## config.mk

```make
export PLATFORM = ihp-sg13g2
export DESIGN_NAME = led_matrix_frame_tx
export DESIGN_NICKNAME = d
export VERILOG_FILES = /design/src/rtl/led_matrix_frame_tx.sv
export SDC_FILE = /design/constraint.sdc
export NUM_CORES = 1
export LEC_CHECK = 0
export BUFFER_PORTS_ARGS = -buffer_cell sg13g2_buf_2
export CAP_MARGIN = 20
export CELL_PAD_IN_SITES_DETAIL_PLACEMENT = 1
export CELL_PAD_IN_SITES_GLOBAL_PLACEMENT = 1
export CORE_MARGIN = 20
export CORE_UTILIZATION = 50
export CTS_BUF_LIST = sg13g2_buf_16
export DETAILED_ROUTE_END_ITERATION = 8
export PLACE_DENSITY = 0.92
export SLEW_MARGIN = 20
export SYNTH_ARGS = -nofsm -noshare
export SYNTH_HDL_FRONTEND = slang
export SYNTH_SLANG_ARGS = --single-unit
```

## constraint.sdc

```tcl
create_clock -name clk -period 2.1 [get_ports clk]
set_input_delay 0.105 -clock clk [delete_from_list [all_inputs] [get_ports clk]]
set_output_delay 0.105 -clock clk [all_outputs]
set_load 0.01 [all_outputs]
```

## src/rtl/led_matrix_frame_tx.sv

```systemverilog
// Serial frame transmitter for the LED matrix driver chain: takes one frame per
// valid/ready handshake, shifts it out MSB first with a generated clock, then strobes.
module led_matrix_frame_tx #(
    parameter int NLEDS       = 64,
    parameter int HALF_PERIOD = 4,
    parameter int STROBE_LEN  = 2
) (
    input  logic             clk,
    input  logic             reset,
    input  logic [NLEDS-1:0] frame_data,
    input  logic             frame_valid,
    output logic             frame_ready,
    output logic             sdata,
    output logic             sclk,
    output logic             sstrobe,
    output logic             busy,
    output logic             done
);

    localparam int PMAX = (HALF_PERIOD > STROBE_LEN) ? HALF_PERIOD : STROBE_LEN;
    localparam int PW   = $clog2(PMAX + 1);
    localparam int BW   = $clog2(NLEDS);

    localparam logic [PW-1:0] H_LAST   = PW'(HALF_PERIOD - 1);
    localparam logic [PW-1:0] S_LAST   = PW'(STROBE_LEN - 1);
    localparam logic [BW-1:0] BIT_LAST = BW'(NLEDS - 1);

    localparam logic [1:0] ST_IDLE  = 2'd0;
    localparam logic [1:0] ST_SETUP = 2'd1;
    localparam logic [1:0] ST_HIGH  = 2'd2;
    localparam logic [1:0] ST_LATCH = 2'd3;

    logic [1:0]       state_q, state_d;
    logic [NLEDS-1:0] shift_q, shift_d;
    logic [BW-1:0]    bit_q, bit_d;
    logic [PW-1:0]    phase_q, phase_d;
    logic             done_d;

    logic ready_q, busy_q, sclk_q, sdata_q, sstrobe_q, done_q;

    // NOTE: every variable gets a default before the case so no path can infer a latch.
    always_comb begin
        state_d = state_q;
        shift_d = shift_q;
        bit_d   = bit_q;
        phase_d = phase_q;
        done_d  = 1'b0;
        case (state_q)
            ST_IDLE: begin
                if (frame_valid && ready_q) begin
                    state_d = ST_SETUP;
                    shift_d = frame_data;
                    bit_d   = '0;
                    phase_d = '0;
                end
            end
            ST_SETUP: begin
                if (phase_q == H_LAST) begin
                    phase_d = '0;
                    state_d = ST_HIGH;
                end else begin
                    phase_d = phase_q + PW'(1);
                end
            end
            ST_HIGH: begin
                if (phase_q == H_LAST) begin
                    phase_d = '0;
                    if (bit_q == BIT_LAST) begin
                        state_d = ST_LATCH;
                    end else begin
                        bit_d   = bit_q + BW'(1);
                        shift_d = {shift_q[NLEDS-2:0], 1'b0};
                        state_d = ST_SETUP;
                    end
                end else begin
                    phase_d = phase_q + PW'(1);
                end
            end
            default: begin
                if (phase_q == S_LAST) begin
                    phase_d = '0;
                    bit_d   = '0;
                    state_d = ST_IDLE;
                    done_d  = 1'b1;
                end else begin
                    phase_d = phase_q + PW'(1);
                end
            end
        endcase
    end

    // Pin outputs are registered from the next state so they line up with the state they describe.
    // NOTE: sequential state uses non-blocking assignments so all registers update together.
    always_ff @(posedge clk) begin
        if (reset) begin
            state_q   <= ST_IDLE;
            shift_q   <= '0;
            bit_q     <= '0;
            phase_q   <= '0;
            ready_q   <= 1'b1;
            busy_q    <= 1'b0;
            sclk_q    <= 1'b0;
            sdata_q   <= 1'b0;
            sstrobe_q <= 1'b0;
            done_q    <= 1'b0;
        end else begin
            state_q   <= state_d;
            shift_q   <= shift_d;
            bit_q     <= bit_d;
            phase_q   <= phase_d;
            ready_q   <= (state_d == ST_IDLE);
            busy_q    <= (state_d != ST_IDLE);
            sclk_q    <= (state_d == ST_HIGH);
            sdata_q   <= ((state_d == ST_SETUP) || (state_d == ST_HIGH)) ? shift_d[NLEDS-1] : 1'b0;
            sstrobe_q <= (state_d == ST_LATCH);
            done_q    <= done_d;
        end
    end

    assign frame_ready = ready_q;
    assign busy        = busy_q;
    assign sclk        = sclk_q;
    assign sdata       = sdata_q;
    assign sstrobe     = sstrobe_q;
    assign done        = done_q;

endmodule

```

Yosys cells after proc, flatten, opt, wreduce, memory -nomap -nowiden
Cells that the tools add are included.
Widths: inputs -> output; s select.
- $add $sub $neg: 2
- equality and inequality tests: 11
- muxes and demuxes: 20
- bitwise operators: 2
- reduce and logical (&&, ||, !) cells: 12
- operator list (cell ; count):
    $mux 64 ; 3
    $pmux 64 s2 ; 1
    $mux 6 ; 4
    $pmux 6 s3 ; 1
    $mux 2 ; 5
    $mux 3 ; 3
    $add 6x1->6 const B ; 1
    $eq 2x2->1 const B ; 3
    $eq 6x6->1 const B ; 1
    $ne 2x2->1 const B ; 3
    $pmux 2 s3 ; 1
    $pmux 3 s2 ; 1
    $reduce_and 5->1 ; 1
    $eq 2x1->1 const B ; 2
    $logic_not 2->1 ; 2
    $reduce_and 4->1 ; 1
    $reduce_bool 2->1 ; 2
    $reduce_or 2->1 ; 2
    $reduce_or 4->1 ; 1
    $add 3x1->3 const B ; 1
    $eq 3x1->1 const B ; 1
    $eq 3x2->1 const B ; 1
    $reduce_bool 3->1 ; 1
    $not 1->1 ; 2
    3 further kinds ; 3
- register bits: 81
- bits of input ports: 67
- output and inout bits: 6
- word-level logic and storage cells: 58

Longest topological paths before layout
Gate-level depths: netlist of the first run.
- word-level depth: 8
- gate-level depth with buffers: 9

Least setup slack after synthesis of the first run
Ideal clock, no wire load.
- kind: reg-to-reg
- from: register phase_q[0]
- to: register bit_q[3]
- data arrival time: 0.888 ns
- data required time: 1.978 ns
- slack: 1.090 ns
- cell stages (with the launch flop): 8
- path buffers: 3
- period minus slack after synthesis: 1.010 ns
- cell sequence: dfrbpq_1 -> buf_8 -> nor2b_2 -> nand3_1 -> buf_4 -> buf_8 -> nor3_2 -> mux2_1
- word-level cells in the longest chain between the ends: 3
- elaborated cells between the ends (all ways): 5
- ends and longest elaborated chain (what ; line ; RTL):
    start, declared ; 36 ; logic [PW-1:0] phase_q, phase_d;
    start signal, assigned ; 110 ; phase_q <= phase_d;
    $eq 3x2->1 or $eq 3x1->1 (tied branches) ; 66, 80 ;
    $ne 2x2->1 (no line) or $reduce_bool 3->1 (tied branches) ; - ;
    $reduce_and 5->1 (no line) (*) ; - ;
    end signal, assigned ; 109 ; bit_q <= bit_d;
    end, declared ; 35 ; logic [BW-1:0] bit_q, bit_d;
Mark *: on every way between the ends. The rest lies on a longest branch, timed or not.
A chain may end at the register's enable or synchronous reset.

Final worst setup path of the first run
- from: register phase_q[0]
- to: register shift_q[34]
- word-level cells in the longest chain between the ends: 3
- ends and longest elaborated chain (what ; line ; RTL):
    $eq 3x2->1 ; 66 ; if (phase_q == H_LAST) begin
    $ne 2x2->1 (no line) ; - ;
    $reduce_and 4->1 (no line) ; - ;
    end signal, assigned ; 108 ; shift_q <= shift_d;
    end, declared ; 34 ; logic [NLEDS-1:0] shift_q, shift_d;
No other way between the ends.

==> results by group, run 1 <==
Critical path
  • R2R cell count: 7
  • Kind of critical path: flop to flop
  • Req. time, crit path: 2180 ps
  • Startpoint Class: flop
  • CP arrival: 1730 ps
  • Crit. End Element: flop
  • CP peak stage delay: 290 ps
  • Top Family by Delay on Critical Path: simple AND/OR/NAND/NOR gates
  • Crit path max fanout: 8
  • Crit. path cell count: 7
  • Crit path cell chain: nor2b_2 > nand3_1 > buf_1 > buf_1 > buf_1 > o21ai_1 > a21oi_1
  • Buf/Inv on CP: 3
  • R2R Setup Slk: 450 ps
  • Critical Path Most Common Cell: buf_1
  • Slowest CP cell: nand3_1

GRT
  • Vias in the first global route: 5721
  • Global-route wire length before repair: 40600 um
  • Pin count of the biggest net entering global routing: 17
  • Gr ovfl total: 0
  • Initial antenna violation count: 0
  • Total GRT Usage: 0.114

Logic synthesis
  • Top cells by count, synth: 130 x a21oi_1, 81 x dfrbpq_1, 71 x o21ai_1, 70 x inv_1, 66 x nor4_1
  • Largest area contributor in the netlist: dfrbpq_1
  • Top cell type's share of synthesized area: 0.425
  • Top cells by area, synth: dfrbpq_1 42%, a21oi_1 13%, nor4_1 7.7%
  • Post-synthesis cell count: 631
  • Post-Syn Area: 9340 sq um
  • Synth unique cells: 32
  • Most frequent cell after synthesis: a21oi_1
  • Top FF cell, synth: dfrbpq_1
  • Register bit total from synthesis: 81
  • Post-synthesis sequential area ratio: 0.425
  • Synth warnings: 1
  • Synth Area per Inst: 14.8 sq um

Power and ir drop
  • Cell leakage power: 383 nW
  • Maximum VDD drop: 6.67 mV
  • Pwr Density: 396 nW/um^2

Floorplan
  • Die ar.: 31200 sq um
  • IO Count: 73
  • Core ar.: 18000 sq um
  • Die H: 177 um
  • Rows: 35
  • Initial core utilization: 0.518
  • Die Wd: 177 um
  • Well Taps: 0

Routing
  • WL/cell: 31.0 um
  • Residual DRC count: 0
  • Number of DRC markers in iteration 0: 471
  • Vias per cell: 6.95
  • DR vias: 5827
  • Post-Route WL: 26000 um
  • First drt pass iteration count: 4
  • Routed Antenna Nets: 0

Clocking
  • Clock Path Buffers: 2
  • CTS tree: built
  • CTS Sinks: 81
  • Post-CTS setup buffers: 0
  • Hold_buf cts: 0
  • Number of CTS-inserted buffers: 17
  • Htree depth: 4
  • Clock-pin slew on the worst setup and hold paths: 30 ps
  • CTS-repair resized insts: 0
  • Skew-Pair Late Insertion Delay: 220 ps
  • Root Buffer: buf_16

STA
  • Worst Clk Skew: 5.51 ps
  • Worst slew margin: 0.837
  • Final worst path period need: 1650 ps
  • Hold_ws: 56.1 ps
  • Worst Tran Pin Value: 408 ps
  • RSZ-0062 raised after global routing: no
  • Max-fanout violation count: 1
  • Fin crit share: 0.788
  • Final worst slack: 445 ps
  • Fmax: 0.604 GHz
  • Setup violators final: 0
  • Setup TNS: 0 ps
  • Final hold vios: 0
  • Final slew viol count: 0

Outcome
  • Status: finished with violations
  • Failing checks: max-fanout violations

Final layout
  • Antenna diodes: 0
  • Nets: 892
  • Syn-to-layout area delta: 19.7%
  • Fraction of layout cells with a size suffix above 1: 0.118
  • Post-route cell area: 11200 sq um
  • Fin cells: 838

Placed design
  • Pre-CTS setup slack: 557 ps
  • Area after DPL: 10300 sq um
  • Placer congestion estimate: 0.507
  • IO buf count: 72
  • Cells after DPL: 806
  • Detail Placement HPWL: 17900 um

Worst hold path
  • Hold Crit Class: input port to flop
  • Hold depth: 2

Job
  • Max cap viols: 0
==> registers in the layout (all words and copies together), names as in the netlist <==
name         count
sstrobe          1
frame_ready      1
bit_q            6
busy             1
sdata            1
state_q          2
shift_q         64
done             1
sclk             1
phase_q          3
==> through the flow <==
stage               total power, mW  utilization
finish                         4.43        0.620
CTS                            4.42        0.620
detailed placement             2.66        0.573
global placement               2.64        0.573
global route                   4.54        0.620
floorplan                      2.54            -
==> worst reg2reg max path, stage by stage, from the launching register on <==
cell	delay (ps)
dfrbpq_1	270
nor2b_2	200
nand3_1	290
buf_1	190
buf_1	120
buf_1	170
o21ai_1	160
a21oi_1	120
==> cell families after synthesis <==
family	count (synthesis)	synth area share
other	1	0.000777
xor gates and xnor gates	1	0.00155
DFF	81	0.425
muxes	3	0.00583
buffers and inverters	154	0.151
AOI/OAI and AO/OA	270	0.277
and+or+nand+nor	121	0.139
==> path summary, 6_finish.rpt <==
kind / start / to
max: phase_q[0]$_SDFFE_PP0P_ / shift_q[34]$_SDFFE_PP0P_
min: reset / done$_SDFF_PP0_
max reg2reg: phase_q[0]$_SDFFE_PP0P_ / shift_q[34]$_SDFFE_PP0P_
min reg2reg: bit_q[5]$_SDFFE_PP0P_ / bit_q[5]$_SDFFE_PP0P_
==> report_power, final <==
group          internal [mW]  switching, mW
Clock                   1.19          0.557
Sequential              2.21         0.0241
Combinational          0.140          0.301
==> cells in the final DEF, fill, tap and decap left out, drive strengths merged <==
cell type	instances
nor2	9
a22oi	63
or2	3
mux2	3
and3	2
buf	196
nor4	67
xnor2	1
and4	5
nand2	6
nand3	7
dfrbpq	81
o21ai	71
nor2b	1
and2	3
a21oi	130
tiehi	81
or4	2
nor3	7
nand3b	2
a21o	4
inv	85
nand4	4
a221oi	2
nand2b	2
or3	1
==> per-layer routing <==
metal	global-route usage	wire (um)	vias to the layer above
Metal2	0.323	13400	2776
Metal3	0.147	10100	368
Metal1	-	-	2674
Metal4	0.00909	2420	9
Metal5	0.00125	112	-
==> layout make-up <==
| cell class | instances | area, sq um |
|---|---|---|
| multi-input cells | 395 | 3950 |
| inverters | 70 | 381 |
| fillers | 1287 | 6850 |
| clock buffers | 17 | 771 |
| flip-flops and latches | 81 | 3970 |
| repair buffers | 179 | 1440 |
| tie cells | 81 | 588 |
| clock inverters | 15 | 81.6 |
(Power assumes the default switching activity.)
==> run 2: changes to the inputs <==
--- a/config.mk
+++ b/config.mk
@@ -10,10 +10,10 @@
 export CELL_PAD_IN_SITES_DETAIL_PLACEMENT = 1
 export CELL_PAD_IN_SITES_GLOBAL_PLACEMENT = 1
 export CORE_MARGIN = 20
-export CORE_UTILIZATION = 50
+export CORE_UTILIZATION = 42
 export CTS_BUF_LIST = sg13g2_buf_16
 export DETAILED_ROUTE_END_ITERATION = 8
-export PLACE_DENSITY = 0.92
+export PLACE_DENSITY = 0.83
 export SLEW_MARGIN = 20
 export SYNTH_ARGS = -nofsm -noshare
 export SYNTH_HDL_FRONTEND = slang
==> constraint.sdc (replaced) <==
create_clock -name clk -period 1.34 [get_ports clk]
set_input_delay 0.067 -clock clk [delete_from_list [all_inputs] [get_ports clk]]
set_output_delay 0.067 -clock clk [all_outputs]
set_load 0.01 [all_outputs]
==> run 2 against run 1 <==
Sequential cell count is the same. Utilization shrank 7.4 points. Cell area grew 4.3%. Combinational power grew 59%. Sequential power grew 56%. Clock power grew 55%. Count of clock-buffer cells in the layout is the same. Clock skew grew 0.62 ps. Non-clock buffer count grew 26. The flow still finishes with violations (max-fanout violations). Power grew 56%. Die area grew 15%. Critical path type unchanged. Via count shrank 5.3%. Critical endpoint is now bit_q[2]$_SDFFE_PP0P_.
==> results by group, run 2 (synthesis results as in run 1) <==
Power and ir drop
  • Internal power: 5.58 mW
  • Maximum VDD drop: 7.02 mV
  • Cell leakage power: 573 nW
  • Comb pwr share: 0.102
  • Pwr Density: 593 nW/um^2
  • Seq pwr share: 0.507
  • Sw Share: 0.193
  • Total power: 6.91 mW
  • Clock Power Share: 0.392
  • Net switching power figure: 1.34 mW

Placed design
  • Pre-CTS setup slack: 27.7 ps
  • IO buf count: 72
  • Placer congestion estimate: 0.510
  • Area after DPL: 10700 sq um
  • Detail Placement HPWL: 17700 um

Final layout
  • Multi-input gate area: 4010 sq um
  • Most frequent cells in the layout: 130 x a21oi_1, 95 x buf_2, 92 x buf_1
  • Top flop regs: shift_q: 64 flops, bit_q: 6 flops, phase_q: 3 flops
  • Post-route cell area: 11700 sq um
  • Final Util: 0.546
  • Filler cell count in the final layout: 1534
  • Commonest non-fill, non-tap cell in the layout: a21oi_1
  • Fraction of layout cells with a size suffix above 1: 0.168
  • Antenna diodes: 0
  • Nets: 918
  • Sequential cell area: 3970 sq um
  • Max FFs per register: 64
  • Largest Register: shift_q
  • Syn-to-layout area delta: 24.8%

Routing
  • Routed Antenna Nets: 0
  • Vias per cell: 6.39
  • WL Metal2: 13300 um
  • First drt pass iteration count: 5
  • DR vias: 5519
  • Number of DRC markers in iteration 0: 319
  • Post-Route WL: 24100 um
  • WL/cell: 27.9 um
  • Metal4 WL post-DR: 1070 um
  • Routed wl Metal3: 9710 um
  • Residual DRC count: 0

Floorplan
  • Initial core utilization: 0.437
  • Die H: 189 um
  • Die ar.: 35800 sq um
  • Core ar.: 21400 sq um
  • IO Count: 73
  • Die Wd: 189 um
  • Rows: 38
  • Well Taps: 0

GRT
  • Vias in the first global route: 5679
  • Pin count of the biggest net entering global routing: 17
  • Initial antenna violation count: 0
  • Gr ovfl total: 0
  • Global-route wire length before repair: 37800 um
  • Total GRT Usage: 0.0901

STA
  • Final slew viol count: 0
  • Worst Clk Skew: 6.13 ps
  • Worst Tran Pin Value: 217 ps
  • Fmax: 0.794 GHz
  • Max-fanout violation count: 1
  • Final worst path period need: 1260 ps
  • Final worst slack: 79.9 ps
  • Final hold vios: 0
  • Worst slew margin: 0.913
  • Setup violators final: 0
  • Fin crit share: 0.940

Clocking
  • CTS Sinks: 81
  • Root Buffer: buf_16
  • Clock-pin slew on the worst setup and hold paths: 20 ps
  • Clock Path Buffers: 2
  • Htree depth: 4
  • Number of CTS-inserted buffers: 17
  • Skew-Pair Late Insertion Delay: 220 ps
  • CTS tree: built

Critical path
  • Crit path max fanout: 8
  • Worst r2r dst: bit_q[2]$_SDFFE_PP0P_
  • R2R Path Start: phase_q[2]$_SDFFE_PP0P_
  • R2R Setup Slk: 80 ps
  • Kind of critical path: flop to flop
  • Req. time, crit path: 1430 ps
  • Startpoint Class: flop
  • Crit. End Element: flop
  • R2R cell count: 5
  • CP arrival: 1350 ps

Worst hold path
  • Hold Startpoint: frame_data[0]
  • Hold Path End: shift_q[0]$_SDFFE_PP0P_
  • Hold depth: 3
  • Hold Crit Class: input port to flop

Job
  • Max cap viols: 0

Outcome
  • Status: finished with violations
  • Failing checks: max-fanout violations
-- run 2: changes by cell type in the layout (fill, tap and decap cells not counted) --
cell and delta:
dfrbpq_2 +2, or2_2 +1, nor2_2 +1, nor4_1 -5, dfrbpq_1 -2, buf_1 -11
nor2_1 -1, buf_4 +11, or2_1 -1, buf_8 +7, buf_2 +19, nor4_2 +5
-- run 2: power by group through the flow --
stage	Clock (mW)	Sequential, mW	Combinational [mW]
6_report	2.71	3.50	0.703
4_1_cts	2.75	3.50	0.673
2_1_floorplan	0	3.52	0.469
5_1_grt	2.84	3.51	0.784
3_5_place_dp	0	3.53	0.661
3_3_place_gp	0	3.52	0.633
-- run 2: final cells by class --
class | count | share of cell area
Tie cell | 81 | 0.0504
Timing Repair Buffer | 205 | 0.159
Inverter | 70 | 0.0327
Sequential cell | 81 | 0.341
Multi-Input combinational cell | 395 | 0.344
Clock buffer | 17 | 0.0661
Clock inverter | 15 | 0.00700
-- run 2: what timing repair did --
item,4_1_cts,5_1_grt
hold endpoints to repair,0,0
resized for setup,0,17
hold buffers,0,0
setup buffers,0,9
endpoints found under the setup margin,0,65
-- run 2: per-stage QoR --
step	cells	hold WS (ps)	TNS (ps)
6_report	864	29.9	0
3_3_place_gp	823	245	0
4_1_cts	855	3.61	0
5_1_grt	864	10.4	-42.2
3_5_place_dp	823	250	0
2_1_floorplan	711	173	0
-- run 2: how the worst max path moves through the flow --
| stage | from | endpoint | cells after the start |
|---|---|---|---|
| after floorplan | phase_q[0]$_SDFFE_PP0P_ | bit_q[3]$_SDFFE_PP0P_ | 7 |
| after global placement | bit_q[0]$_SDFFE_PP0P_ | bit_q[1]$_SDFFE_PP0P_ | 6 |
| after detailed placement | bit_q[1]$_SDFFE_PP0P_ | shift_q[37]$_SDFFE_PP0P_ | 6 |
| after CTS | bit_q[1]$_SDFFE_PP0P_ | bit_q[1]$_SDFFE_PP0P_ | 6 |
| after global routing | state_q[0]$_SDFF_PP0_ | shift_q[17]$_SDFFE_PP0P_ | 6 |
| final | phase_q[2]$_SDFFE_PP0P_ | bit_q[2]$_SDFFE_PP0P_ | 5 |
-- run 2: worst max-delay path, stage by stage, from the launching register on --
cell	delay (ps)
dfrbpq_1	230
nand3b_1	200
buf_8	140
nor3_2	160
and4_1	230
mux2_1	180
-- run 2: layer usage --
| metal | track usage | vias to the layer above | part of all wire |
|---|---|---|---|
| Metal5 | 0 | - | 0 |
| Metal4 | 0.00162 | 0 | 0.045 |
| Metal3 | 0.127 | 182 | 0.40 |
| Metal2 | 0.247 | 2611 | 0.55 |
| Metal1 | - | 2726 | - |
==> run 3: changes to the inputs <==
--- a/config.mk
+++ b/config.mk
@@ -14,6 +14,7 @@
 export CTS_BUF_LIST = sg13g2_buf_16
 export DETAILED_ROUTE_END_ITERATION = 8
 export PLACE_DENSITY = 0.83
+export RECOVER_POWER = 25
 export SLEW_MARGIN = 20
 export SYNTH_ARGS = -nofsm -noshare
 export SYNTH_HDL_FRONTEND = slang
==> run 3 against run 2 <==
The run still ends with max-fanout violations unresolved. Via count grew 0.20%. Clock skew about the same. Critical path depth stayed put. Critical path type unchanged. Critical endpoint unchanged. Largest cell class unchanged. Highest routed layer unchanged.
==> results by group, run 3 (synthesis results as in run 1) <==
Outcome
  • Status: finished with violations
  • Failing checks: max-fanout violations

Final layout
  • Fraction of layout cells with a size suffix above 1: 0.161
  • Max FFs per register: 64
  • Nets: 918
  • Antenna diodes: 0
  • Multi-input gate area: 4010 sq um
  • Most frequent cells in the layout: 130 x a21oi_1, 98 x buf_1, 89 x buf_2
  • Sequential cell area: 3970 sq um
  • Fin cells: 864
  • Final Util: 0.545
  • Largest Register: shift_q
  • Post-route cell area: 11700 sq um
  • Syn-to-layout area delta: 24.7%
  • Filler cell count in the final layout: 1536
  • Top flop regs: shift_q: 64 flops, bit_q: 6 flops, phase_q: 3 flops
  • Commonest non-fill, non-tap cell in the layout: a21oi_1

STA
  • Final slew viol count: 0
  • Fmax: 0.789 GHz
  • Worst Clk Skew: 6.24 ps
  • Worst slew margin: 0.916
  • Setup violators final: 0
  • Final hold vios: 0
  • Hold_ws: 29.8 ps
  • Final worst slack: 72.9 ps
  • Fin crit share: 0.946
  • Final worst path period need: 1270 ps
  • Max-fanout violation count: 1
  • Setup TNS: 0 ps
  • Worst Tran Pin Value: 211 ps

Clocking
  • CTS Sinks: 81
  • Clock Path Buffers: 2
  • Clock-pin slew on the worst setup and hold paths: 20 ps
  • Skew-Pair Late Insertion Delay: 220 ps
  • Number of CTS-inserted buffers: 17
  • Htree depth: 4
  • Root Buffer: buf_16
  • CTS tree: built

Floorplan
  • Core ar.: 21400 sq um
  • Die Wd: 189 um
  • Die ar.: 35800 sq um
  • Initial core utilization: 0.437
  • IO Count: 73
  • Rows: 38
  • Well Taps: 0
  • Die H: 189 um

Job
  • Max cap viols: 0

Critical path
  • Top Family by Delay on Critical Path: simple AND/OR/NAND/NOR gates
  • Buf/Inv on CP: 1
  • Crit. End Element: flop
  • Crit path max fanout: 8
  • Startpoint Class: flop
  • Req. time, crit path: 1430 ps
  • Crit path cell chain: nand3b_1 > buf_8 > nor3_2 > and4_1 > mux2_1
  • CP peak stage delay: 230 ps
  • R2R Path Start: phase_q[2]$_SDFFE_PP0P_
  • Crit path from: phase_q[2]$_SDFFE_PP0P_
  • Kind of critical path: flop to flop
  • Slowest CP cell: dfrbpq_1
  • CP arrival: 1360 ps

Routing
  • WL/cell: 27.9 um
  • Vias per cell: 6.40
  • First drt pass iteration count: 5
  • Residual DRC count: 0
  • Routed Antenna Nets: 0
  • Post-Route WL: 24100 um
  • DR vias: 5530
  • Number of DRC markers in iteration 0: 316

Worst hold path
  • Hold Crit Class: input port to flop
  • Hold Startpoint: frame_data[0]

GRT
  • Pin count of the biggest net entering global routing: 17
  • Initial antenna violation count: 0
  • Vias in the first global route: 5679
  • Gr ovfl total: 0
  • Total GRT Usage: 0.0901
  • Global-route wire length before repair: 37800 um

Power and ir drop
  • Total power: 6.91 mW
  • Pwr Density: 593 nW/um^2
  • Maximum VDD drop: 8.05 mV
  • Cell leakage power: 573 nW

Placed design
  • Pre-CTS setup slack: 27.7 ps
  • Area after DPL: 10700 sq um
  • IO buf count: 72
  • Cells after DPL: 823
  • Detail Placement HPWL: 17700 um
  • Placer congestion estimate: 0.510
run 3: cell count changes in the layout (fill, tap and decap cells not counted):
cell,change
buf_1,+6
buf_2,-6
run 3: final cells by class:
cell class,count,area share
Multi-Input combinational cell,395,0.344
Sequential cell,81,0.341
Timing Repair Buffer,205,0.158
Clock buffer,17,0.0662
Tie cell,81,0.0505
Inverter,70,0.0327
Clock inverter,15,0.00701
run 3: final timing paths:
path                             endpoint  slack (ps)  depth (start not counted)
setup reg to reg    bit_q[2]$_SDFFE_PP0P_          70                          5
hold reg to reg     bit_q[4]$_SDFFE_PP0P_         330                          2
setup / recovery    bit_q[2]$_SDFFE_PP0P_          70                          5
hold / removal    shift_q[0]$_SDFFE_PP0P_          30                          3
run 3: worst reg2reg max path: stages (launching register included):
cell and delay [ps]:
dfrbpq_1 230, nand3b_1 210, buf_8 140, nor3_2 160
and4_1 230, mux2_1 180
run 3: timing repair:
item | in CTS | in global routing
endpoints found under the setup margin | 0 | 65
setup buffers | 0 | 9
gates resized for setup | 0 | 17
hold buffers | 0 | 0
run 3: power breakdown:
part | internal [mW] | switching (mW) | total [mW]
Clock | 1.86 | 0.843 | 2.71
Sequential | 3.47 | 0.0319 | 3.50
Combinational | 0.242 | 0.458 | 0.700
Total | 5.58 | 1.33 | 6.91
run 3: metal layers:
layer   vias to the layer above  wire length, um  track usage
Metal1                     2726                -            -
Metal2                     2599            13200        0.247
Metal3                      205             9710        0.127
Metal4                        0             1150      0.00162
Metal5                        -                0            0
